### config.mk
export PLATFORM = ihp-sg13g2
export DESIGN_NAME = led_pattern_sequencer
export DESIGN_NICKNAME = d
export VERILOG_FILES = /design/src/rtl/led_pattern_sequencer.sv
export SDC_FILE = /design/constraint.sdc
export NUM_CORES = 1
export LEC_CHECK = 0
export BUFFER_PORTS_ARGS = -buffer_cell sg13g2_buf_2
export CORE_UTILIZATION = 30
export DETAILED_ROUTE_END_ITERATION = 10
export PLACE_DENSITY = 0.58
export SKIP_CTS_REPAIR_TIMING = 1
export SLEW_MARGIN = 30
export SYNTH_ARGS = -nofsm -noshare
export SYNTH_HDL_FRONTEND = slang
export SYNTH_SLANG_ARGS = --single-unit
### constraint.sdc
create_clock -name clk -period 1.4 [get_ports clk]
set_clock_uncertainty 0.1 [all_clocks]
set_input_delay 0.07 -clock clk [delete_from_list [all_inputs] [get_ports clk]]
set_output_delay 0.07 -clock clk [all_outputs]
set_load 0.005 [all_outputs]
### src/rtl/led_pattern_sequencer.sv
// Prescaled 8-LED pattern engine: four patterns, mode changes applied on the next step tick.
// Build option: define LED_SEQ_AUTO_EN to advance to the next mode at each frame end.
module led_pattern_sequencer #(
  parameter int TICK_DIV = 50_000_000
) (
  input  logic       clk,
  input  logic       rs,
  input  logic [1:0] mode_req,
  input  logic       mode_load,
  input  logic       pause,
  output logic [7:0] led,
  output logic [1:0] mode,
  output logic       pending,
  output logic       step_tick,
  output logic       frame_done
);

  localparam int CNT_W = $clog2(TICK_DIV);
  localparam logic [CNT_W-1:0] CNT_LAST = CNT_W'(TICK_DIV - 1);

  typedef enum logic [1:0] {
    ROT_L  = 2'd0,
    ROT_R  = 2'd1,
    BOUNCE = 2'd2,
    FILL   = 2'd3
  } mode_t;

  logic [CNT_W-1:0] cnt;
  logic [3:0]       step;
  mode_t            mode_q;
  mode_t            pend_mode;
  logic             dir;
  logic             tick;
  logic [7:0]       led_next;
  logic             dir_next;

  function automatic logic [7:0] init_led(input mode_t m);
    case (m)
      ROT_R:   init_led = 8'hC0;
      FILL:    init_led = 8'h00;
      default: init_led = 8'h03;
    endcase
  endfunction

  function automatic logic [3:0] last_step(input mode_t m);
    case (m)
      BOUNCE:  last_step = 4'd11;
      FILL:    last_step = 4'd15;
      default: last_step = 4'd7;
    endcase
  endfunction

  assign tick = (cnt == CNT_LAST) && !pause;
  assign mode = mode_q;

  // Next pattern value; bounce direction flips when the pair reaches either end.
  always_comb begin
    led_next = led;
    dir_next = dir;
    case (mode_q)
      ROT_L: led_next = {led[6:0], led[7]};
      ROT_R: led_next = {led[0], led[7:1]};
      BOUNCE: begin
        led_next = dir ? {1'b0, led[7:1]} : {led[6:0], 1'b0};
        if (led_next == 8'hC0)
          dir_next = 1'b1;
        else if (led_next == 8'h03)
          dir_next = 1'b0;
      end
      FILL: led_next = (step < 4'd8) ? {led[6:0], 1'b1} : {1'b0, led[7:1]};
    endcase
  end

`ifdef LED_SEQ_AUTO_EN
  mode_t mode_succ;
  assign mode_succ = mode_t'(2'(mode_q + 2'd1));
`endif

  always_ff @(posedge clk or posedge rs) begin
    if (rs) begin
      cnt        <= '0;
      step       <= 4'd0;
      mode_q     <= ROT_L;
      pend_mode  <= ROT_L;
      pending    <= 1'b0;
      dir        <= 1'b0;
      led        <= 8'h03;
      step_tick  <= 1'b0;
      frame_done <= 1'b0;
    end else begin
      step_tick  <= tick;
      frame_done <= 1'b0;
      if (!pause)
        cnt <= (cnt == CNT_LAST) ? '0 : cnt + 1'b1;
      if (mode_load) begin
        pending   <= 1'b1;
        pend_mode <= mode_t'(mode_req);
      end
      // A tick acts on the request stored before this edge; a same-cycle load stays pending.
      if (tick) begin
        if (pending) begin
          mode_q <= pend_mode;
          led    <= init_led(pend_mode);
          step   <= 4'd0;
          dir    <= 1'b0;
          if (!mode_load)
            pending <= 1'b0;
        end else if (step == last_step(mode_q)) begin
          step       <= 4'd0;
          dir        <= 1'b0;
          frame_done <= 1'b1;
`ifdef LED_SEQ_AUTO_EN
          mode_q <= mode_succ;
          led    <= init_led(mode_succ);
`else
          led    <= init_led(mode_q);
`endif
        end else begin
          step <= step + 1'b1;
          led  <= led_next;
          dir  <= dir_next;
        end
      end
    end
  end

endmodule

# After elaboration in Yosys (flattened, before gate mapping)
# Cells that the tools add are included.
[totals]
word_cells = 53
reg_bits = 46
[classes]
add_sub_neg = 2
n_reduce_logical = 7
n_lt_le_gt_ge = 1
n_eq_ne = 9
muxes = 25
[op_table]
columns = ["cell", "n"]
rows = [
  ["2-to-1 mux 8 bit", 4],
  ["one-hot mux 8 bit (2 select lines)", 2],
  ["one-hot mux 8 bit (4 select lines)", 1],
  ["adder 26 x 1 -> 26 bit, second input constant", 1],
  ["equality test 26 bit, second input constant", 1],
  ["2-to-1 mux 26 bit", 1],
  ["2-to-1 mux 4 bit", 4],
  ["2-to-1 mux 1 bit", 12],
  ["equality test 8 x 2 -> 1 bit, second input constant", 1],
  ["equality test 8 bit, second input constant", 1],
  ["one-hot mux 4 bit (2 select lines)", 1],
  ["equality test 2 bit, second input constant", 3],
  ["adder 4 x 1 -> 4 bit, second input constant", 1],
  ["equality test 2 x 1 -> 1 bit, second input constant", 2],
  ["equality test 4 bit", 1],
  ["< comparator 4 bit, second input constant", 1],
  ["nonzero test 4 bit", 1],
  ["AND reduction 3 bit", 1],
  ["nonzero test 3 bit", 1],
  ["logical NOT 2 bit", 1],
  ["AND reduction 2 bit", 1],
  ["logical AND 1 bit", 1],
  ["logical NOT 1 bit", 1],
]

# Logic depth before layout (Yosys ltp)
# Gate-level depths: netlist (run 1).
[logic_depth]
word_depth = 8
ltp_mapped = 7
mapped_depth_nobuf = 6

# Least setup slack after synthesis (run 1)
# Ideal clock, no wire load.
[synth_timing]
path_type = "register -> register"
from = "register cnt[1]"
to = "register cnt[23]"
stages_incl_launch_ff = 6
arrival_time_ns = 1.076
n_path_buf = 0
setup_slack_ns = 0.101
required_time_ns = 1.177
cell_sequence = "dfrbpq_1 nand2_1 nor4_2 nand4_1 or3_1 a21oi_1"
[synth_via]
elab_chain_cells = 2
word_cells_on_any_way = 3
cone_classes = "add/sub: 1; eq/ne: 1; mux: 1"
[synth_rtl]
columns = ["item", "line", "text"]
rows = [
  ["start, declared", "28", "logic [CNT_W-1:0] cnt;"],
  ["start signal, assigned", "94", "cnt <= (cnt == CNT_LAST) ? '0 : cnt + 1'b1;"],
  ["adder 26 x 1 -> 26 bit / equality test 26 bit (equally long branches)", "94", ""],
  ["2-to-1 mux 26 bit *", "94", ""],
]
# Every way passes the cells marked *; elsewhere a longest branch is shown, timed or not.
# A chain may end at the register's enable or synchronous reset.

# Worst setup path after layout (run 1)
[layout_timing]
from = "register cnt[5]"
to = "register step[1]"
[layout_via]
elab_chain_cells = 2
[layout_rtl]
columns = ["item", "line", "text"]
rows = [
  ["equality test 26 bit", "53", "assign tick = (cnt == CNT_LAST) && !pause;"],
  ["logical AND 1 bit", "53", ""],
  ["end signal, assigned", "119", "step <= step + 1'b1;"],
  ["end, declared", "29", "logic [3:0] step;"],
]
# Every way passes these cells.

==> metrics.md, run 1 <==
| Metric | Value |
|---|---|
| Leading cell type in the layout, fill and taps excluded | `dfrbpq_1` |
| First-pass GRT wire length | `12.9 mm` |
| Final hold vios | `0` |
| Hpwl dp | `5.96 mm` |
| Worst Path Max Fanout | `7` |
| Clock-pin slew on the worst setup and hold paths | `0.05 ns` |
| First-pass iteration count of the detailed router | `4` |
| Vias in the first global route | `2147` |
| Syn Nets | `267` |
| Count of state elements after synthesis | `46` |
| Total design power | `2.63 mW` |
| Placement Setup Slack | `0.00974 ns` |
| Clock Tree Buf Depth | `2` |
| FILL cells | `914` |
| Final period util | `0.946` |
| Drt via density | `6.38` |
| GRT Metal4 Usage | `0` |
| Design area | `5080 um2` |
| Port-buffer cells | `18` |
| Metal3 Use GR | `0.0739` |
| Initial antenna violation count | `0` |
| VDD IR-drop max | `0.00550 V` |
| Vias | `2080` |
| Ratio of cells with drive above 1 in the final layout | `0.144` |
| WL per Instance | `24.3 um` |
| Setup crit end kind | `register` |
| Well Taps | `0` |
| Fmax | `755 MHz` |
| Antenna viol nets, final | `0` |
| GRT overflow | `0` |
| Row count | `31` |
| Clock root buffer | `buf_4` |
| Multi-input gate area | `2030 um2` |
| Antenna diode count | `0` |
| Worst-Margin Slew | `0.275 ns` |
| Synth cell types | `31` |
| H-tree Lvls | `3` |
| Power per cell area | `518 nW/um2` |
| Reg area | `2260 um2` |
| Initial core utilization | `0.311` |
| Crit path kind | `reg -> reg` |
| Post-synthesis mux area share | `0.0207` |
| Area delta synth->final | `15.7%` |
| Mapped cell area | `4390 um2` |
| Complex-gate fraction of the synthesized area | `0.103` |
| Crit path launch type | `register` |
| Most used DFF post-synth | `dfrbpq_1` |
| Final setup fails | `0` |
| XOR/XNOR share of the synthesized area | `0.0794` |
| Most frequent cells in the layout | `42 x dfrbpq_1, 29 x buf_1, 23 x nor2_1` |
| YS warnings | `1` |
| DRT iter0 DRCs | `104` |
| Most Crowded Layer GR | `Metal2` |
| Layout Cells excl Fill | `326` |
| Die ar. | `24300 um2` |
| Critical Path AT | `1.34 ns` |
| Cell leakage power | `584 nW` |
| DRC | `0` |
| Post-Place Cell Area | `4710 um2` |
| Area of the core | `14100 um2` |
| Main combinational cell family by area after synthesis | `simple AND/OR/NAND/NOR gates` |
| Chip height | `156 um` |
| HP Class | `in -> async` |
| Largest net degree at the start of global routing | `9` |
| Tot GR Track Use | `0.0464` |
| Inserted Clock Buffers | `9` |
| Max-fanout violation count | `0` |
| Die Wd | `156 um` |
| Simple-gate portion of the synthesized area | `0.251` |
| Total clock sinks | `46` |
| I/O Pins | `19` |
| RePlAce Congestion | `0.455` |
| Max_slew headroom | `0.890` |
| Mapped Cells | `261` |
| Total of max-cap violations | `0` |
| Post-Route WL | `7.94 mm` |
| Final worst slack | `0.0762 ns` |
| Metal2 global-route usage | `0.116` |
| Final Max Slew Viols | `0` |
| CTS tree | `built` |
| Average size of a mapped cell | `16.8 um2` |
| Final min period | `1.32 ns` |
| Final nets | `332` |
| Inst Count DP | `301` |
| Status | `finished clean` |
| Seq/Total Area, Yosys | `0.514` |
| Worst-Skew Late Latency | `0.23 ns` |
| Critical path required time | `1.41 ns` |
layout make-up:
cell class                 instances  share of cell area
timing repair buffer              60               0.109
multi-input combinational        192               0.399
clock inverter                     2             0.00214
clock buffer                       9              0.0257
sequential                        46               0.445
inverter                          17              0.0186
power by group:
group / switching [mW] / internal (mW)
Sequential: 0.0582 / 1.88
Combinational: 0.0757 / 0.0822
Clock: 0.288 / 0.241
Total: 0.422 / 2.21
registers in the layout (all words and copies together) (netlist names):
| signal | cells |
|---|---|
| pend_mode | 2 |
| mode | 2 |
| cnt | 26 |
| dir | 1 |
| step | 4 |
| pending | 1 |
| frame_done | 1 |
| led | 8 |
| step_tick | 1 |
worst paths after layout:
kind | to | slack, ns | depth (start not counted) | start
setup / recovery | step[1] | 0.08 | 7 | cnt[5]
hold / removal | cnt[16] | 0.06 | 2 | rs
setup reg to reg | step[1] | 0.08 | 7 | cnt[5]
hold reg to reg | cnt[6] | 0.21 | 1 | cnt[6]
max in group asynchronous | step[1] | 0.75 | 4 | rs
min in group clk | cnt[3] | 0.06 | 4 | pause
Yosys cell counts (all sizes together) (5+ instances only):
cell type,instances,share of area
dfrbpq,46,0.51
nand2,24,0.040
nor2,23,0.038
o21ai,19,0.039
inv,17,0.022
nand3,15,0.031
a22oi,13,0.032
xor2,13,0.043
xnor2,11,0.036
nor3,9,0.019
nand4,8,0.020
nand2b,7,0.016
a21oi,6,0.012
and2,6,0.012
buf,6,0.010
a221oi,5,0.017
mux2,5,0.021
nor2b,5,0.010
nor4,5,0.015
or3,5,0.015
through the flow:
step / util / hold WS, ns / setup TNS [ns]
after CTS: 0.344 / -0.109 / -0.00373
after detailed placement: 0.334 / 0.139 / 0
after global placement: 0.334 / 0.135 / 0
after floorplan: - / 0.0438 / 0
after global routing: 0.360 / 0.0606 / -0.139
final: 0.360 / 0.0600 / 0
cells by family after synthesis:
logic type                count (synthesis)
and+or+nand+nor                         119
DFF                                      46
AOI/OAI and AO/OA                        44
xor gates and xnor gates                 24
buffers and inverters                    23
muxes                                     5
worst max-delay path, cell delays in order (launching register included):
cell and delay, ns:
dfrbpq_1 0.22, nand4_1 0.13, or3_2 0.21, or3_1 0.18, buf_4 0.11, buf_2 0.09
o21ai_1 0.09, o21ai_1 0.06
metal layers:
metal	share of wire	wire length, um
Metal2	0.54	4280
Metal3	0.45	3550
Metal4	0.014	113
Metal5	0	0
(Power assumes the default switching activity.)
==> run 2: changes to the inputs <==
BUFFER_PORTS_ARGS = -buffer_cell sg13g2_buf_4   (was -buffer_cell sg13g2_buf_2)
PLACE_DENSITY = not set   (was 0.58)
==> metrics.md, run 2 (synthesized netlist as in run 1, its figures left out) <==
| Metric | Value |
|---|---|
| Fmax | `745 MHz (-1.4%)` |
| Area delta synth->final | `15.8% (about the same)` |
| First-pass iteration count of the detailed router | `4 (unchanged)` |
| Leading registers by flop count | `cnt x26, led x8, step x4` |
| Final worst slack | `0.0580 ns (-0.0183 ns)` |
| Design area | `5080 um2 (about the same)` |
| I/O Pins | `19 (unchanged)` |
| Final nets | `324 (-2.4%)` |
| Max reg flops | `26 (unchanged)` |
| Antenna diode count | `0 (unchanged)` |
| Tot GR Track Use | `0.0451 (-0.00128)` |
| Vias in the first global route | `2019 (-6.0%)` |
| Setup slack on the worst flop-to-flop path | `0.06 ns (-0.02 ns)` |
| Worst R2R Start | `cnt[10]` |
| GRT overflow | `0 (unchanged)` |
| Reg2reg path depth | `7 (unchanged)` |
| Vias | `2028 (-2.5%)` |
| DRT iter0 DRCs | `164 (+58%)` |
| Leading cell type in the layout, fill and taps excluded | `dfrbpq_1` |
| Critical path required time | `1.40 ns (about the same)` |
| Power per cell area | `513 nW/um2 (-0.94%)` |
| Final period util | `0.959 (+0.0130)` |
| Metal3 Use GR | `0.0703 (-0.00363)` |
| GRT Metal4 Usage | `0 (unchanged)` |
| Crit path kind | `reg -> reg` |
| Final hold vios | `0 (unchanged)` |
| H-tree Lvls | `3 (unchanged)` |
| Critical Path AT | `1.35 ns (about the same)` |
| Status | `finished clean` |
| First-pass GRT wire length | `12.4 mm (-4.2%)` |
| Post-Route WL | `7.50 mm (-5.5%)` |
| WL per Instance | `23.6 um (-3.2%)` |
| Final setup fails | `0 (unchanged)` |
| Antenna viol nets, final | `0 (unchanged)` |
| Clock-pin slew on the worst setup and hold paths | `0.05 ns (about the same)` |
| Top reg by flops | `cnt` |
| Total clock sinks | `46 (unchanged)` |
| Row count | `31 (unchanged)` |
| Largest net degree at the start of global routing | `9 (unchanged)` |
| Most Crowded Layer GR | `Metal2` |
| Max_slew headroom | `0.911 (+0.0202)` |
| Clock root buffer | `buf_4` |
| Chip height | `156 um (unchanged)` |
| Initial core utilization | `0.311 (unchanged)` |
| Crit path launch type | `register` |
| Die Wd | `156 um (unchanged)` |
| Cell leakage power | `584 nW (about the same)` |
| DRC | `0 (unchanged)` |
| Hpwl dp | `5.69 mm (-4.5%)` |
| Drt via density | `6.38 (about the same)` |
| HP Class | `in -> async` |
| Worst-Margin Slew | `0.224 ns (-0.0508 ns)` |
| Area of the core | `14100 um2 (unchanged)` |
| Placement Setup Slack | `0.0400 ns (+0.0302 ns)` |
| Setup crit end kind | `register` |
| Most frequent cells in the layout | `42 x dfrbpq_1, 28 x buf_4, 23 x nor2_1` |
| Port-buffer cells | `18 (unchanged)` |
| Inserted Clock Buffers | `9 (unchanged)` |
| RePlAce Congestion | `0.457 (+0.48%)` |
| Initial antenna violation count | `0 (unchanged)` |
| Max-fanout violation count | `0 (unchanged)` |
| Clock Tree Buf Depth | `2 (unchanged)` |
| Total of max-cap violations | `0 (unchanged)` |
| Die ar. | `24300 um2 (unchanged)` |
| Worst-Skew Late Latency | `0.24 ns (about the same)` |
| Final Max Slew Viols | `0 (unchanged)` |
| CTS tree | `built` |
| Post-Place Cell Area | `4800 um2 (+1.8%)` |
| Worst hold slack | `0.0907 ns (+0.0308 ns)` |
| Worst Path Max Fanout | `8 (+1)` |
| Final min period | `1.34 ns (+0.0183 ns)` |
| FILL cells | `916 (+0.22%)` |
| Well Taps | `0 (unchanged)` |
| Ratio of cells with drive above 1 in the final layout | `0.154 (+0.00992)` |
| VDD IR-drop max | `0.00842 V (+53%)` |
| Metal2 global-route usage | `0.115 (-0.00113)` |
| R2R Path End | `cnt[25]` |
==> run 2: area by class of cell <==
class                      count  area [um2]  area share
sequential                    46        2260       0.445
multi-input combinational    192        2020       0.397
timing repair buffer          52         568       0.112
clock buffer                   9         131      0.0257
inverter                      17        94.3      0.0186
clock inverter                 2        10.9     0.00214
==> run 2: how the worst max path moves through the flow <==
stage | startpoint | to | slack, ns
after floorplan | cnt[1] | cnt[23] | 0.10
after global placement | cnt[5] | led[6] | 0.08
after detailed placement | cnt[5] | led[6] | 0.04
after CTS | cnt[11] | step[3] | 0.03
after global routing | cnt[10] | cnt[25] | -0.02
final | cnt[10] | cnt[25] | 0.06
==> run 2: worst max-delay path, stage by stage, from the launching register on <==
cell and delay [ns]:
dfrbpq_1 0.18, buf_1 0.10, and4_1 0.18, buf_1 0.16
nand4_1 0.15, buf_2 0.12, or3_1 0.13, a21oi_1 0.09
==> run 2: metal layers <==
layer | share of wire | wire (um)
Metal2 | 0.53 | 3940
Metal4 | 0.030 | 223
Metal3 | 0.44 | 3330
Metal5 | 0 | 0
==> run 2: report_power, final <==
group          internal, mW  switching, mW  total (mW)
clock network         0.240          0.284       0.524
logic                0.0717         0.0674       0.139
registers              1.88         0.0601        1.94
total                  2.19          0.411        2.61
==> run 2: stage by stage <==
step                       util  cells  power (mW)  setup TNS, ns
after CTS                 0.350    310        2.61              0
final                     0.360    318        2.61              0
after floorplan               -    261        2.04              0
after global placement    0.340    299        2.08              0
after detailed placement  0.340    299        2.09              0
after global routing      0.360    318        2.71        -0.0266
==> run 3: changes to the inputs <==
CORE_MARGIN = 17   (was not set)
clock period = 1.6 ns   (was 1.4 ns; I/O delays follow)
==> metrics.md, run 3 (synthesized netlist as in run 1, its figures left out) <==
| Metric | Value |
|---|---|
| Status | `finished clean` |
| Worst Path Max Fanout | `8 (unchanged)` |
| Critical Path AT | `1.47 ns (+0.12 ns)` |
| Final setup TNS | `0 ns (unchanged)` |
| Drt via density | `6.31 (-1.0%)` |
| Area of the core | `14100 um2 (unchanged)` |
| Total clock sinks | `46 (unchanged)` |
| Leading registers by flop count | `cnt x26, led x8, step x4` |
| Tot GR Track Use | `0.0444 (-0.000773)` |
| Max reg flops | `26 (unchanged)` |
| Max_slew headroom | `0.868 (-0.0424)` |
| Final min period | `1.46 ns (+0.120 ns)` |
| Setup crit end kind | `register` |
| Final Max Slew Viols | `0 (unchanged)` |
| WL per Instance | `23.5 um (-0.40%)` |
| Port-buffer cells | `18 (unchanged)` |
| Most frequent cells in the layout | `46 x dfrbpq_1, 27 x buf_4, 24 x nand2_1` |
| Fmax | `684 MHz (-8.2%)` |
| Row count | `31 (unchanged)` |
| DRC | `0 (unchanged)` |
| Total of max-cap violations | `0 (unchanged)` |
| DRT iter0 DRCs | `132 (-20%)` |
| Metal3 routed WL | `3.39 mm (+1.8%)` |
| Max-fanout violation count | `0 (unchanged)` |
| Area delta synth->final | `13.6%` |
| Initial core utilization | `0.311 (unchanged)` |
| Largest net degree at the start of global routing | `9 (unchanged)` |
| Layout Cells excl Fill | `312 (-1.9%)` |
| Cell leakage power | `590 nW (+0.96%)` |
| Antenna viol nets, final | `0 (unchanged)` |
| Ratio of cells with drive above 1 in the final layout | `0.103 (-0.0515)` |
| DRT Metal2 WL | `3.77 mm (-4.5%)` |
| Die Wd | `155 um (-0.64%)` |
| Setup slack on the worst flop-to-flop path | `0.14 ns (+0.08 ns)` |
| HP Class | `in -> reg` |
| Final nets | `318 (-1.9%)` |
| Vias in the first global route | `2036 (+0.84%)` |
| Final period util | `0.914 (-0.0448)` |
| Hpwl dp | `5.76 mm (+1.3%)` |
| Final hold vios | `0 (unchanged)` |
| Die ar. | `24000 um2 (-1.3%)` |
| Top reg by flops | `cnt` |
| Clock-pin slew on the worst setup and hold paths | `0.04 ns (about the same)` |
| Well Taps | `0 (unchanged)` |
| Worst hold slack | `0.0375 ns (-0.0532 ns)` |
| Crit path launch type | `register` |
| Vias | `1969 (-2.9%)` |
| RSZ-0062 raised after global routing | `false` |
| Leading cell type in the layout, fill and taps excluded | `dfrbpq_1` |
| Inserted Clock Buffers | `9 (unchanged)` |
| Final setup fails | `0 (unchanged)` |
| Final core occ | `0.353 (-0.00668)` |
| I/O Pins | `19 (unchanged)` |
| Post-Route WL | `7.33 mm (-2.3%)` |
| Power per cell area | `453 nW/um2 (-12%)` |
| H-tree Lvls | `3 (unchanged)` |
| First-pass iteration count of the detailed router | `4 (unchanged)` |
| Clock root buffer | `buf_4` |
| Clock Tree Buf Depth | `2 (unchanged)` |
| Worst-Skew Late Latency | `0.23 ns (about the same)` |
| Initial antenna violation count | `0 (unchanged)` |
| CTS tree | `built` |
| Chip height | `155 um (-0.64%)` |
| RePlAce Congestion | `0.461 (+0.72%)` |
| Worst-Margin Slew | `0.331 ns (+0.106 ns)` |
| First-pass GRT wire length | `12.2 mm (-1.1%)` |
| Crit path kind | `reg -> reg` |
| Inst Count DP | `297 (-0.67%)` |
| GRT overflow | `0 (unchanged)` |
| Metal4 Routed Length | `171 um (-23%)` |
| Critical path required time | `1.61 ns (+0.21 ns)` |
| VDD IR-drop max | `0.00314 V (-63%)` |
| Antenna diode count | `0 (unchanged)` |
run 3: worst max-delay path: stages, from the launching register on:
cell and delay [ns]:
dfrbpq_1 0.22, nand2_1 0.16, or3_2 0.23, or3_1 0.21, inv_2 0.10, buf_1 0.10
buf_1 0.15, nor2_1 0.07
run 3: power by group:
| group | switching, mW | internal (mW) | total (mW) |
|---|---|---|---|
| clock | 0.237 | 0.210 | 0.448 |
| combinational | 0.0581 | 0.0581 | 0.116 |
| sequential | 0.0518 | 1.64 | 1.69 |
run 3: layout make-up:
| class | instances | area (um2) |
|---|---|---|
| Fill cell | 917 | 9130 |
| Sequential cell | 46 | 2250 |
| Multi-Input combinational cell | 192 | 1990 |
| Timing Repair Buffer | 46 | 503 |
| Clock buffer | 9 | 131 |
| Inverter | 17 | 94.3 |
| Clock inverter | 2 | 10.9 |
run 3: through the flow:
| stage | instance area [um2] | power [mW] | setup slack [ns] |
|---|---|---|---|
| 2_1_floorplan | 4390 | 1.78 | 0.301 |
| 3_3_place_gp | 4780 | 1.82 | 0.185 |
| 3_5_place_dp | 4780 | 1.83 | 0.140 |
| 4_1_cts | 4920 | 2.27 | 0.131 |
| 5_1_grt | 4990 | 2.34 | 0.00428 |
| 6_report | 4990 | 2.26 | 0.138 |
run 3: final timing paths:
path	start	to	cells after the start
setup / recovery	cnt[1]	cnt[14]	7
min in group asynchronous	rs	pend_mode[1]	2
max in group asynchronous	rs	led[5]	4
hold / removal	pause	cnt[1]	3
hold reg to reg	cnt[2]	cnt[2]	1
setup reg to reg	cnt[1]	cnt[14]	7
run 3: routing by layer:
layer	share of wire	vias to the layer above	track usage
Metal5	0	-	0
Metal4	0.023	0	0.000760
Metal3	0.46	28	0.0727
Metal2	0.51	878	0.108
Metal1	-	1063	-
